[config.mk]
export PLATFORM = asap7
export DESIGN_NAME = vocoder_frame_ctrl
export DESIGN_NICKNAME = d
export VERILOG_FILES = /design/src/rtl/vocoder_frame_ctrl_pkg.sv /design/src/rtl/vocoder_frame_ctrl_cycle_counter.sv /design/src/rtl/vocoder_frame_ctrl.sv
export SDC_FILE = /design/constraint.sdc
export NUM_CORES = 1
export LEC_CHECK = 0
export BUFFER_PORTS_ARGS = -buffer_cell BUFx2_ASAP7_75t_R
export CORE_MARGIN = 1.2
export CORE_UTILIZATION = 40
export CORNER = BC
export DETAILED_ROUTE_END_ITERATION = 7
export PLACE_DENSITY_LB_ADDON = 0.12
export SLEW_MARGIN = 0
export SYNTH_ARGS = -nofsm -noshare
export SYNTH_HDL_FRONTEND = slang
export SYNTH_SLANG_ARGS = --single-unit
[constraint.sdc]
# times in ps, capacitances in fF
create_clock -name clock -period 288 [get_ports clock]
set_input_delay 57.6 -clock clock [delete_from_list [all_inputs] [get_ports clock]]
set_output_delay 57.6 -clock clock [all_outputs]
set_load 2 [all_outputs]
[src/rtl/vocoder_frame_ctrl_pkg.sv]
// Shared pitch-shifter definitions: frame controller state encoding,
// default datapath widths and pipeline latencies.
package vocoder_frame_ctrl_pkg;

  localparam int unsigned PHASE_WIDTH_DEF = 24;
  localparam int unsigned K_WIDTH_DEF     = 11;
  localparam int unsigned F_WIDTH_DEF     = K_WIDTH_DEF + 21 + 6;
  localparam int unsigned RAM_LATENCY_DEF = 2;
  localparam int unsigned VOC_LATENCY_DEF = 14;

  typedef enum logic [1:0] {
    ST_IDLE  = 2'd0,
    ST_READ  = 2'd1,
    ST_ISSUE = 2'd2,
    ST_WAIT  = 2'd3
  } frame_state_e;

  function automatic int unsigned max_u(input int unsigned a, input int unsigned b);
    return (a > b) ? a : b;
  endfunction

  // Bits needed to hold a down-counter load value of max_val.
  function automatic int unsigned cnt_width(input int unsigned max_val);
    return (max_val < 2) ? 1 : $clog2(max_val + 1);
  endfunction

endpackage

[src/rtl/vocoder_frame_ctrl_cycle_counter.sv]
// Loadable down-counter that saturates at zero and flags terminal count.
module vocoder_frame_ctrl_cycle_counter #(
  parameter int unsigned WIDTH = 4
) (
  input  logic             clock,
  input  logic             reset_n,
  input  logic             load,
  input  logic [WIDTH-1:0] load_val,
  output logic [WIDTH-1:0] count,
  output logic             tc
);

  logic [WIDTH-1:0] count_q, count_d;

  always_comb begin
    count_d = count_q;
    if (load) begin
      count_d = load_val;
    end else if (count_q != '0) begin
      count_d = count_q - WIDTH'(1);
    end
  end

  always_ff @(posedge clock or negedge reset_n) begin
    if (!reset_n) begin
      count_q <= '0;
    end else begin
      count_q <= count_d;
    end
  end

  assign count = count_q;
  assign tc    = (count_q == '0);

endmodule

[src/rtl/vocoder_frame_ctrl.sv]
// Per-frame sequencer: reads current/previous phase from the ping-pong RAM,
// issues one vocoder request and latches the returned fundamental.
module vocoder_frame_ctrl
  import vocoder_frame_ctrl_pkg::*;
#(
  parameter int unsigned PHASE_WIDTH = PHASE_WIDTH_DEF,
  parameter int unsigned K_WIDTH     = K_WIDTH_DEF,
  parameter int unsigned F_WIDTH     = F_WIDTH_DEF,
  parameter int unsigned RAM_LATENCY = RAM_LATENCY_DEF,
  parameter int unsigned VOC_LATENCY = VOC_LATENCY_DEF
) (
  input  logic                   clock,
  input  logic                   reset_n,
  input  logic                   frame_done,
  input  logic [K_WIDTH-1:0]     frame_k_max,
  output logic                   write_bank,
  output logic                   phase_rd_en,
  output logic [K_WIDTH-1:0]     phase_addr,
  input  logic [PHASE_WIDTH-1:0] cur_phase,
  input  logic [PHASE_WIDTH-1:0] last_phase_in,
  output logic [PHASE_WIDTH-1:0] voc_phase,
  output logic [PHASE_WIDTH-1:0] voc_last_phase,
  output logic [K_WIDTH-1:0]     voc_k_max,
  output logic                   voc_valid,
  input  logic [F_WIDTH-1:0]     voc_fundamental,
  input  logic                   voc_fundamental_valid,
  output logic [F_WIDTH-1:0]     fundamental,
  output logic                   fundamental_valid,
  output logic                   busy,
  input  logic                   clear_flags,
  output logic                   overrun,
  output logic                   timeout
);

  localparam int unsigned CNT_W = cnt_width(max_u(RAM_LATENCY, VOC_LATENCY + 1));
  localparam logic [CNT_W-1:0] RAM_LOAD = CNT_W'(RAM_LATENCY);
  // Loaded on leaving READ so it spans ISSUE plus the vocoder window.
  localparam logic [CNT_W-1:0] VOC_LOAD = CNT_W'(VOC_LATENCY + 1);

  frame_state_e state_q, state_d;

  logic                   primed_q, primed_d;
  logic                   wb_q, wb_d;
  logic [K_WIDTH-1:0]     k_q, k_d;
  logic [PHASE_WIDTH-1:0] vp_q, vp_d;
  logic [PHASE_WIDTH-1:0] vlp_q, vlp_d;
  logic [K_WIDTH-1:0]     vk_q, vk_d;
  logic [F_WIDTH-1:0]     fund_q, fund_d;
  logic                   fv_q, fv_d;
  logic                   ovr_q, ovr_d;
  logic                   to_q, to_d;

  logic             cnt_load;
  logic [CNT_W-1:0] cnt_val;
  logic [CNT_W-1:0] cnt_count;
  logic             cnt_tc;
  logic             start;
  logic             capture;
  logic             fund_hit;
  logic             to_hit;

  vocoder_frame_ctrl_cycle_counter #(
    .WIDTH (CNT_W)
  ) u_cycle_counter (
    .clock    (clock),
    .reset_n  (reset_n),
    .load     (cnt_load),
    .load_val (cnt_val),
    .count    (cnt_count),
    .tc       (cnt_tc)
  );

  always_ff @(posedge clock or negedge reset_n) begin
    if (!reset_n) begin
      state_q <= ST_IDLE;
    end else begin
      state_q <= state_d;
    end
  end

  always_comb begin
    state_d = state_q;
    case (state_q)
      ST_IDLE:  if (frame_done && primed_q) state_d = ST_READ;
      ST_READ:  if (cnt_tc) state_d = ST_ISSUE;
      ST_ISSUE: state_d = ST_WAIT;
      ST_WAIT:  if (voc_fundamental_valid || cnt_tc) state_d = ST_IDLE;
      default:  state_d = ST_IDLE;
    endcase
  end

  always_comb begin
    busy        = (state_q != ST_IDLE);
    phase_rd_en = (state_q == ST_READ) && (cnt_count == RAM_LOAD);
    voc_valid   = (state_q == ST_ISSUE);
    start       = (state_q == ST_IDLE) && frame_done && primed_q;
    capture     = (state_q == ST_READ) && cnt_tc;
    fund_hit    = (state_q == ST_WAIT) && voc_fundamental_valid;
    to_hit      = (state_q == ST_WAIT) && cnt_tc && !voc_fundamental_valid;
    cnt_load    = start || capture;
    cnt_val     = capture ? VOC_LOAD : RAM_LOAD;
  end

  always_comb begin
    primed_d = primed_q;
    wb_d     = wb_q;
    k_d      = k_q;
    vp_d     = vp_q;
    vlp_d    = vlp_q;
    vk_d     = vk_q;
    fund_d   = fund_q;
    fv_d     = fund_hit;
    ovr_d    = ovr_q;
    to_d     = to_q;
    if ((state_q == ST_IDLE) && frame_done) begin
      wb_d     = ~wb_q;
      k_d      = frame_k_max;
      primed_d = 1'b1;
    end
    if (capture) begin
      vp_d  = cur_phase;
      vlp_d = last_phase_in;
      vk_d  = k_q;
    end
    if (fund_hit) begin
      fund_d = voc_fundamental;
    end
    // Clear first so a coincident set event wins.
    if (clear_flags) begin
      ovr_d = 1'b0;
      to_d  = 1'b0;
    end
    if (frame_done && busy) ovr_d = 1'b1;
    if (to_hit) to_d = 1'b1;
  end

  always_ff @(posedge clock or negedge reset_n) begin
    if (!reset_n) begin
      primed_q <= 1'b0;
      wb_q     <= 1'b0;
      k_q      <= '0;
      vp_q     <= '0;
      vlp_q    <= '0;
      vk_q     <= '0;
      fund_q   <= '0;
      fv_q     <= 1'b0;
      ovr_q    <= 1'b0;
      to_q     <= 1'b0;
    end else begin
      primed_q <= primed_d;
      wb_q     <= wb_d;
      k_q      <= k_d;
      vp_q     <= vp_d;
      vlp_q    <= vlp_d;
      vk_q     <= vk_d;
      fund_q   <= fund_d;
      fv_q     <= fv_d;
      ovr_q    <= ovr_d;
      to_q     <= to_d;
    end
  end

  assign write_bank        = wb_q;
  assign phase_addr        = k_q;
  assign voc_phase         = vp_q;
  assign voc_last_phase    = vlp_q;
  assign voc_k_max         = vk_q;
  assign fundamental       = fund_q;
  assign fundamental_valid = fv_q;
  assign overrun           = ovr_q;
  assign timeout           = to_q;

endmodule
==> impl_metrics.env, run 1 <==
export IMPL_first_global_vias=5941
export IMPL_drive_gt1_share_pct=36.4
export IMPL_synthFlopType="DFFASRHQNx1"
export IMPL_fin_crit_sh_pct=91.0
export IMPL_stdcell_area_um2=105
export IMPL_wl_um=1890
export IMPL_worst_r2r_path_depth=4
export IMPL_die_h_um=16.4
export IMPL_cts_tree="done"
export IMPL_p_per_area_mw_per_mm2=31600
export IMPL_yosysTopAreaCellShare_pct=57.7
export IMPL_yosysMostFrequentCell="INVx1"
export IMPL_drt_first_pass_iters=4
export IMPL_grt_pass1_wl_um=2970
export IMPL_gp_congestion=0.550
export IMPL_post_dp_cell_area_um2=99.7
export IMPL_final_cells=968
export IMPL_min_period_ps=262
export IMPL_min_path_type="input port to flip-flop"
export IMPL_vias_per_cell=6.27
export IMPL_yosysUniqueCellTypes=28
export IMPL_dieWidth_um=16.4
export IMPL_end_kind="output pin"
export IMPL_start_util_pct=40.8
export IMPL_dp_cells=936
export IMPL_die_area_um2=268
export IMPL_cts_buffers=17
export IMPL_p_int_mw=2.14
export IMPL_fmax_mhz=3810
export IMPL_syn_area_um2=78.2
export IMPL_power_net_switching_mw=1.16
export IMPL_max_slew_worst_pin_slew_ps=178
export IMPL_clkLatencyLatePin_ps=61
export IMPL_final_hold_violation_count=0
export IMPL_setup_viol=0
export IMPL_required_ps=230
export IMPL_ys_warn_count=1
export IMPL_post_cts_setup_buffers=0
export IMPL_drtIter0Drc=157
export IMPL_clkPwrFrac_pct=20.7
export IMPL_grtUsageTotal_pct=8.66
export IMPL_synth_common_cells="120 x INVx1, 119 x DFFASRHQNx1, 61 x AND4x1"
export IMPL_synthCells=530
export IMPL_nFillCells=1108
export IMPL_fin_nets=955
export IMPL_skew_ps=3.24
export IMPL_drv_cap=0
export IMPL_relSlewSlack_pct=44.3
export IMPL_portBuffers=216
export IMPL_outcome="complete, no violations"
export IMPL_grtUsagem2_pct=19.1
export IMPL_synth_area_top_cells="DFFASRHQNx1 58%, AND4x1 8.0%, INVx1 6.7%"
export IMPL_antenna_cells=0
export IMPL_cp_start_kind="flip-flop"
export IMPL_grt_max_degree=85
export IMPL_antenna_left=0
export IMPL_area_growth_pct=33.9
export IMPL_seqPwrFrac_pct=35.5
export IMPL_drc=0
export IMPL_vias=6065
export IMPL_dp_hpwl_um=1390
export IMPL_ir_drop_mv=6.30
export IMPL_rows=51
export IMPL_cts_root_buf="BUFx4"
export IMPL_p_leak_nw=46.5
export IMPL_cts_resized=0
export IMPL_rsz0062_at_grt="no"
export IMPL_synth_async_reset_ratio_pct=100
export IMPL_grtUsagem3_pct=16.2
export IMPL_swShare_pct=35.2
export IMPL_grt_overflow=0
export IMPL_slew_violations=0
export IMPL_hold_buffers=0
export IMPL_arrival_ps=205
export IMPL_fin_tns_setup_ps=0
export IMPL_core_um2=192
export IMPL_p_comb_share_pct=43.8
export IMPL_path_class="flip-flop to output pin"
export IMPL_min_path_cells=2
export IMPL_ys_ff_latch=119
export IMPL_clk_pin_slew_ps=11
export IMPL_htreeDepth=4
export IMPL_grtUsagem4_pct=3.32
export IMPL_routedWlPerCell_um=1.95
export IMPL_cts_sink_count=119
export IMPL_grt_most_used_layer="M2"
export IMPL_crit_fanout=9
export IMPL_yosys_area_top_type="DFFASRHQNx1"
export IMPL_syn_area_per_cell_um2=0.148
export IMPL_ioPinCount=217
export IMPL_seq_area_frac_synth_pct=57.7
export IMPL_cts_path_max_buffers=2
-- cells in the final DEF (no fill, tap or decap), drive strengths merged --
cell / count
OR3: 1
AO32: 1
NOR2: 13
BUF: 254
AOI21: 14
INV: 128
OA21: 2
NAND3: 1
AND4: 62
OA211: 1
XNOR2: 2
TIEHI: 119
NAND2: 2
AO22: 1
AND2: 1
OR2: 1
DFFASRHQN: 119
AO21: 99
OAI21: 2
AND3: 43
-- stage by stage --
stage	setup WS, ps	hold slack [ps]	utilization [%]	power, mW
detailed placement	60.3	39.5	52.0	2.64
global placement	63.6	39.1	52.0	2.63
CTS	24.1	6.84	54.6	3.33
floorplan	99.4	38.1	-	2.22
finish	25.8	9.11	54.6	3.30
global route	15.9	5.62	54.6	3.43
-- power groups by stage --
stage | sequential, mW | clock, mW | combinational (mW)
after floorplan | 1.16 | 0 | 1.07
after global routing | 1.19 | 0.717 | 1.52
after CTS | 1.18 | 0.694 | 1.46
after global placement | 1.18 | 0 | 1.44
after detailed placement | 1.19 | 0 | 1.45
final | 1.17 | 0.683 | 1.45
-- worst max-delay path, cell delays in order (launching register included) --
cell and delay (ps):
DFFASRHQNx1 74, INVx1 29, AND2x2 24, BUFx2 15
-- area by class of cell --
class	count	area (µm²)	share of cell area, %
Multi-Input combinational cell	246	24.1	23.0
Sequential cell	119	45.1	43.1
Clock inverter	7	0.510	0.487
Inverter	121	5.31	5.07
Timing Repair Buffer	229	17.1	16.3
Tap cell	102	2.97	2.84
Clock buffer	25	4.46	4.26
Tie cell	119	5.21	4.97
-- registers in the layout, indices dropped and copies added, names as in the netlist --
| register | flops |
|---|---|
| timeout | 1 |
| voc_phase | 24 |
| state_q | 2 |
| primed_q | 1 |
| fundamental | 38 |
| voc_last_phase | 24 |
| phase_addr | 11 |
| fundamental_valid | 1 |
| overrun | 1 |
| u_cycle_counter.count | 4 |
| voc_k_max | 11 |
| write_bank | 1 |
-- metal layers --
metal  up-vias  routed length, µm
M2        3238                697
M5           0                138
M7           -                  0
M6           0                  0
M1        2255                  -
M4         136                205
M3         436                847
-- logic make-up (layout without fill, tap and decap cells) --
family,Yosys count,count (layout),synth area share (%)
simple gates,124,124,15.2
flops,119,119,57.7
compound gates,120,120,15.0
buf+inv,164,382,11.6
other cells,1,119,0.0559
xor+xnor,2,2,0.410
-- final timing paths --
kind,from,to,slack (ps)
max,state_q[1]$_DFFE_PN0P_,voc_valid,26
min,frame_k_max[5],phase_addr[5]$_DFFE_PN0P_,9
max reg2reg,u_cycle_counter.count[0]$_DFFE_PN0P_,voc_last_phase[18]$_DFFE_PN0P_,45
min reg2reg,voc_last_phase[22]$_DFFE_PN0P_,voc_last_phase[22]$_DFFE_PN0P_,40
max in group asynchronous,reset_n,fundamental_valid$_DFF_PN0_,217
min in group asynchronous,reset_n,voc_phase[9]$_DFFE_PN0P_,14
(Power assumes the default switching activity.)
==> run 2, diff against run 1 <==
- CAP_MARGIN: default -> 20
- CORE_ASPECT_RATIO: default -> 1.5
- CORE_MARGIN: 1.2 -> 2
==> run 2 against run 1 <==
First-iteration DRC count fell by 5.7%. Die area rose by 21%. Clock power rose by 11%. Non-clock buffer count did not move. Combinational power barely moved. Via count rose by 0.68%. Core utilization rose by 1.3 points. Worst setup slack got worse by 7.7 ps. Cell area rose by 1.2%. Sequential power barely moved.
==> impl_metrics.env, run 2 (same netlist as run 1, synthesis figures left out) <==
export IMPL_grtUsageTotal_pct=7.83
export IMPL_portBuffers=216
export IMPL_crit_fanout=22
export IMPL_area_growth_pct=35.6
export IMPL_seqPwrFrac_pct=34.6
export IMPL_p_int_mw=2.22
export IMPL_min_period_ps=270
export IMPL_fin_tns_setup_ps=0
export IMPL_power_net_switching_mw=1.18
export IMPL_holdWs_ps=9.30
export IMPL_routedWlPerCell_um=2.15
export IMPL_outcome="complete, no violations"
export IMPL_vias=6106
export IMPL_skew_ps=3.09
export IMPL_multi_input_area_um2=24.1
export IMPL_dp_hpwl_um=1640
export IMPL_path_class="flip-flop to output pin"
export IMPL_stdcell_area_um2=106
export IMPL_post_route_util_pct=55.8
export IMPL_p_comb_share_pct=43.0
export IMPL_drc=0
export IMPL_post_cts_setup_buffers=0
export IMPL_cts_path_max_buffers=2
export IMPL_core_um2=190
export IMPL_htreeDepth=4
export IMPL_drt_first_pass_iters=4
export IMPL_die_h_um=21.1
export IMPL_dieWidth_um=15.4
export IMPL_grt_overflow=0
export IMPL_cp_start_kind="flip-flop"
export IMPL_largest_reg_flops=38
export IMPL_clkPwrFrac_pct=22.4
export IMPL_slew_violations=0
export IMPL_drtIter0Drc=148
export IMPL_slowest_stage="DFFASRHQNx1"
export IMPL_rsz0062_at_grt="no"
export IMPL_final_cell_mix="220 x BUFx2, 120 x INVx1, 119 x DFFASRHQNx1, 119 x TIEHIx1, 61 x AND4x1"
export IMPL_first_global_vias=5850
export IMPL_die_area_um2=326
export IMPL_p_per_area_mw_per_mm2=32000
export IMPL_min_path_type="input port to flip-flop"
export IMPL_end_kind="output pin"
export IMPL_vias_per_cell=6.17
export IMPL_ir_drop_mv=7.75
export IMPL_min_from="frame_k_max[0]"
export IMPL_rows=62
export IMPL_nFillCells=1081
export IMPL_drv_cap=0
export IMPL_clkLatencyLatePin_ps=61
export IMPL_fin_nets=955
export IMPL_p_total_mw=3.40
export IMPL_whs_endpoint="phase_addr[0]$_DFFE_PN0P_"
export IMPL_arrival_ps=212
export IMPL_required_ps=230
export IMPL_critPathTopFamily="flip-flops"
export IMPL_antenna_cells=0
export IMPL_relSlewSlack_pct=65.7
export IMPL_grt_max_degree=43
export IMPL_max_slew_worst_pin_slew_ps=110
export IMPL_post_dp_cell_area_um2=100
export IMPL_cp_slowest_stage_delay_ps=68
export IMPL_ioPinCount=217
export IMPL_p_leak_nw=47.2
export IMPL_worst_r2r_path_depth=4
export IMPL_min_path_cells=2
export IMPL_cts_tree="done"
export IMPL_rrSetupSlack_ps=58
export IMPL_cts_root_buf="BUFx4"
export IMPL_setup_viol=0
export IMPL_fin_crit_sh_pct=93.7
export IMPL_grt_pass1_wl_um=3240
export IMPL_crit_chain="INVx3 > AND4x1 > BUFx2"
export IMPL_swShare_pct=34.7
export IMPL_r2r_start="u_cycle_counter.count[0]$_DFFE_PN0P_"
export IMPL_cts_sink_count=119
export IMPL_clk_pin_slew_ps=11
export IMPL_drive_gt1_share_pct=36.4
export IMPL_antenna_left=0
export IMPL_fmax_mhz=3710
export IMPL_gp_congestion=0.538
export IMPL_start_util_pct=41.2
export IMPL_layout_commonest_cell="BUFx2"
export IMPL_cts_buffers=17
export IMPL_path_buf_inv=2
export IMPL_regArea_um2=45.1
export IMPL_final_hold_violation_count=0
export IMPL_wl_um=2130
export IMPL_r2r_end="voc_last_phase[17]$_DFFE_PN0P_"
-- run 2: worst reg2reg max path, stage delays in order (launching register included) --
cell and delay (ps):
DFFASRHQNx1 57, AND4x2 67, BUFx6f 40, AND4x1 38, AO21x2 13
-- run 2: metal layers --
metal,wire length [µm],global-route usage [%],up-vias
M2,727,15.1,3309
M7,0,0,-
M3,963,14.4,416
M4,264,5.02,124
M1,-,-,2255
M6,0,0,0
M5,169,4.44,2
-- run 2: stage by stage --
stage,setup WS [ps],std cells
CTS,6.25,990
floorplan,99.4,648
detailed placement,70.9,958
global placement,75.3,958
finish,18.1,990
global route,10.3,990
-- run 2: layout make-up --
class	instances	share of cell area, %
clock inverters	4	0.289
well taps	124	3.41
clock buffers	28	4.94
flip-flops and latches	119	42.6
multi-input cells	246	22.7
inverters	121	5.02
tie cells	119	4.91
repair buffers	229	16.2
-- run 2: worst max path at each step --
stage,from,endpoint,depth (start not counted)
2_1_floorplan,state_q[1]$_DFFE_PN0P_,phase_rd_en,3
3_3_place_gp,u_cycle_counter.count[0]$_DFFE_PN0P_,voc_last_phase[17]$_DFFE_PN0P_,4
3_5_place_dp,u_cycle_counter.count[0]$_DFFE_PN0P_,voc_last_phase[17]$_DFFE_PN0P_,4
4_1_cts,state_q[0]$_DFFE_PN0P_,phase_rd_en,3
5_1_grt,state_q[0]$_DFFE_PN0P_,phase_rd_en,3
6_report,state_q[0]$_DFFE_PN0P_,phase_rd_en,3
-- run 2: power by group through the flow --
stage                     sequential, mW  combinational, mW  clock (mW)
final                               1.18               1.46       0.761
after floorplan                     1.16               1.07           0
after global routing                1.19               1.54       0.792
after detailed placement            1.19               1.47           0
after CTS                           1.18               1.48       0.771
after global placement              1.18               1.46           0
-- run 2: repair_timing --
action / CTS / global route
endpoints found under the setup margin: 0 / 1
hold buffers: 0 / 0
resized for setup: 0 / 1
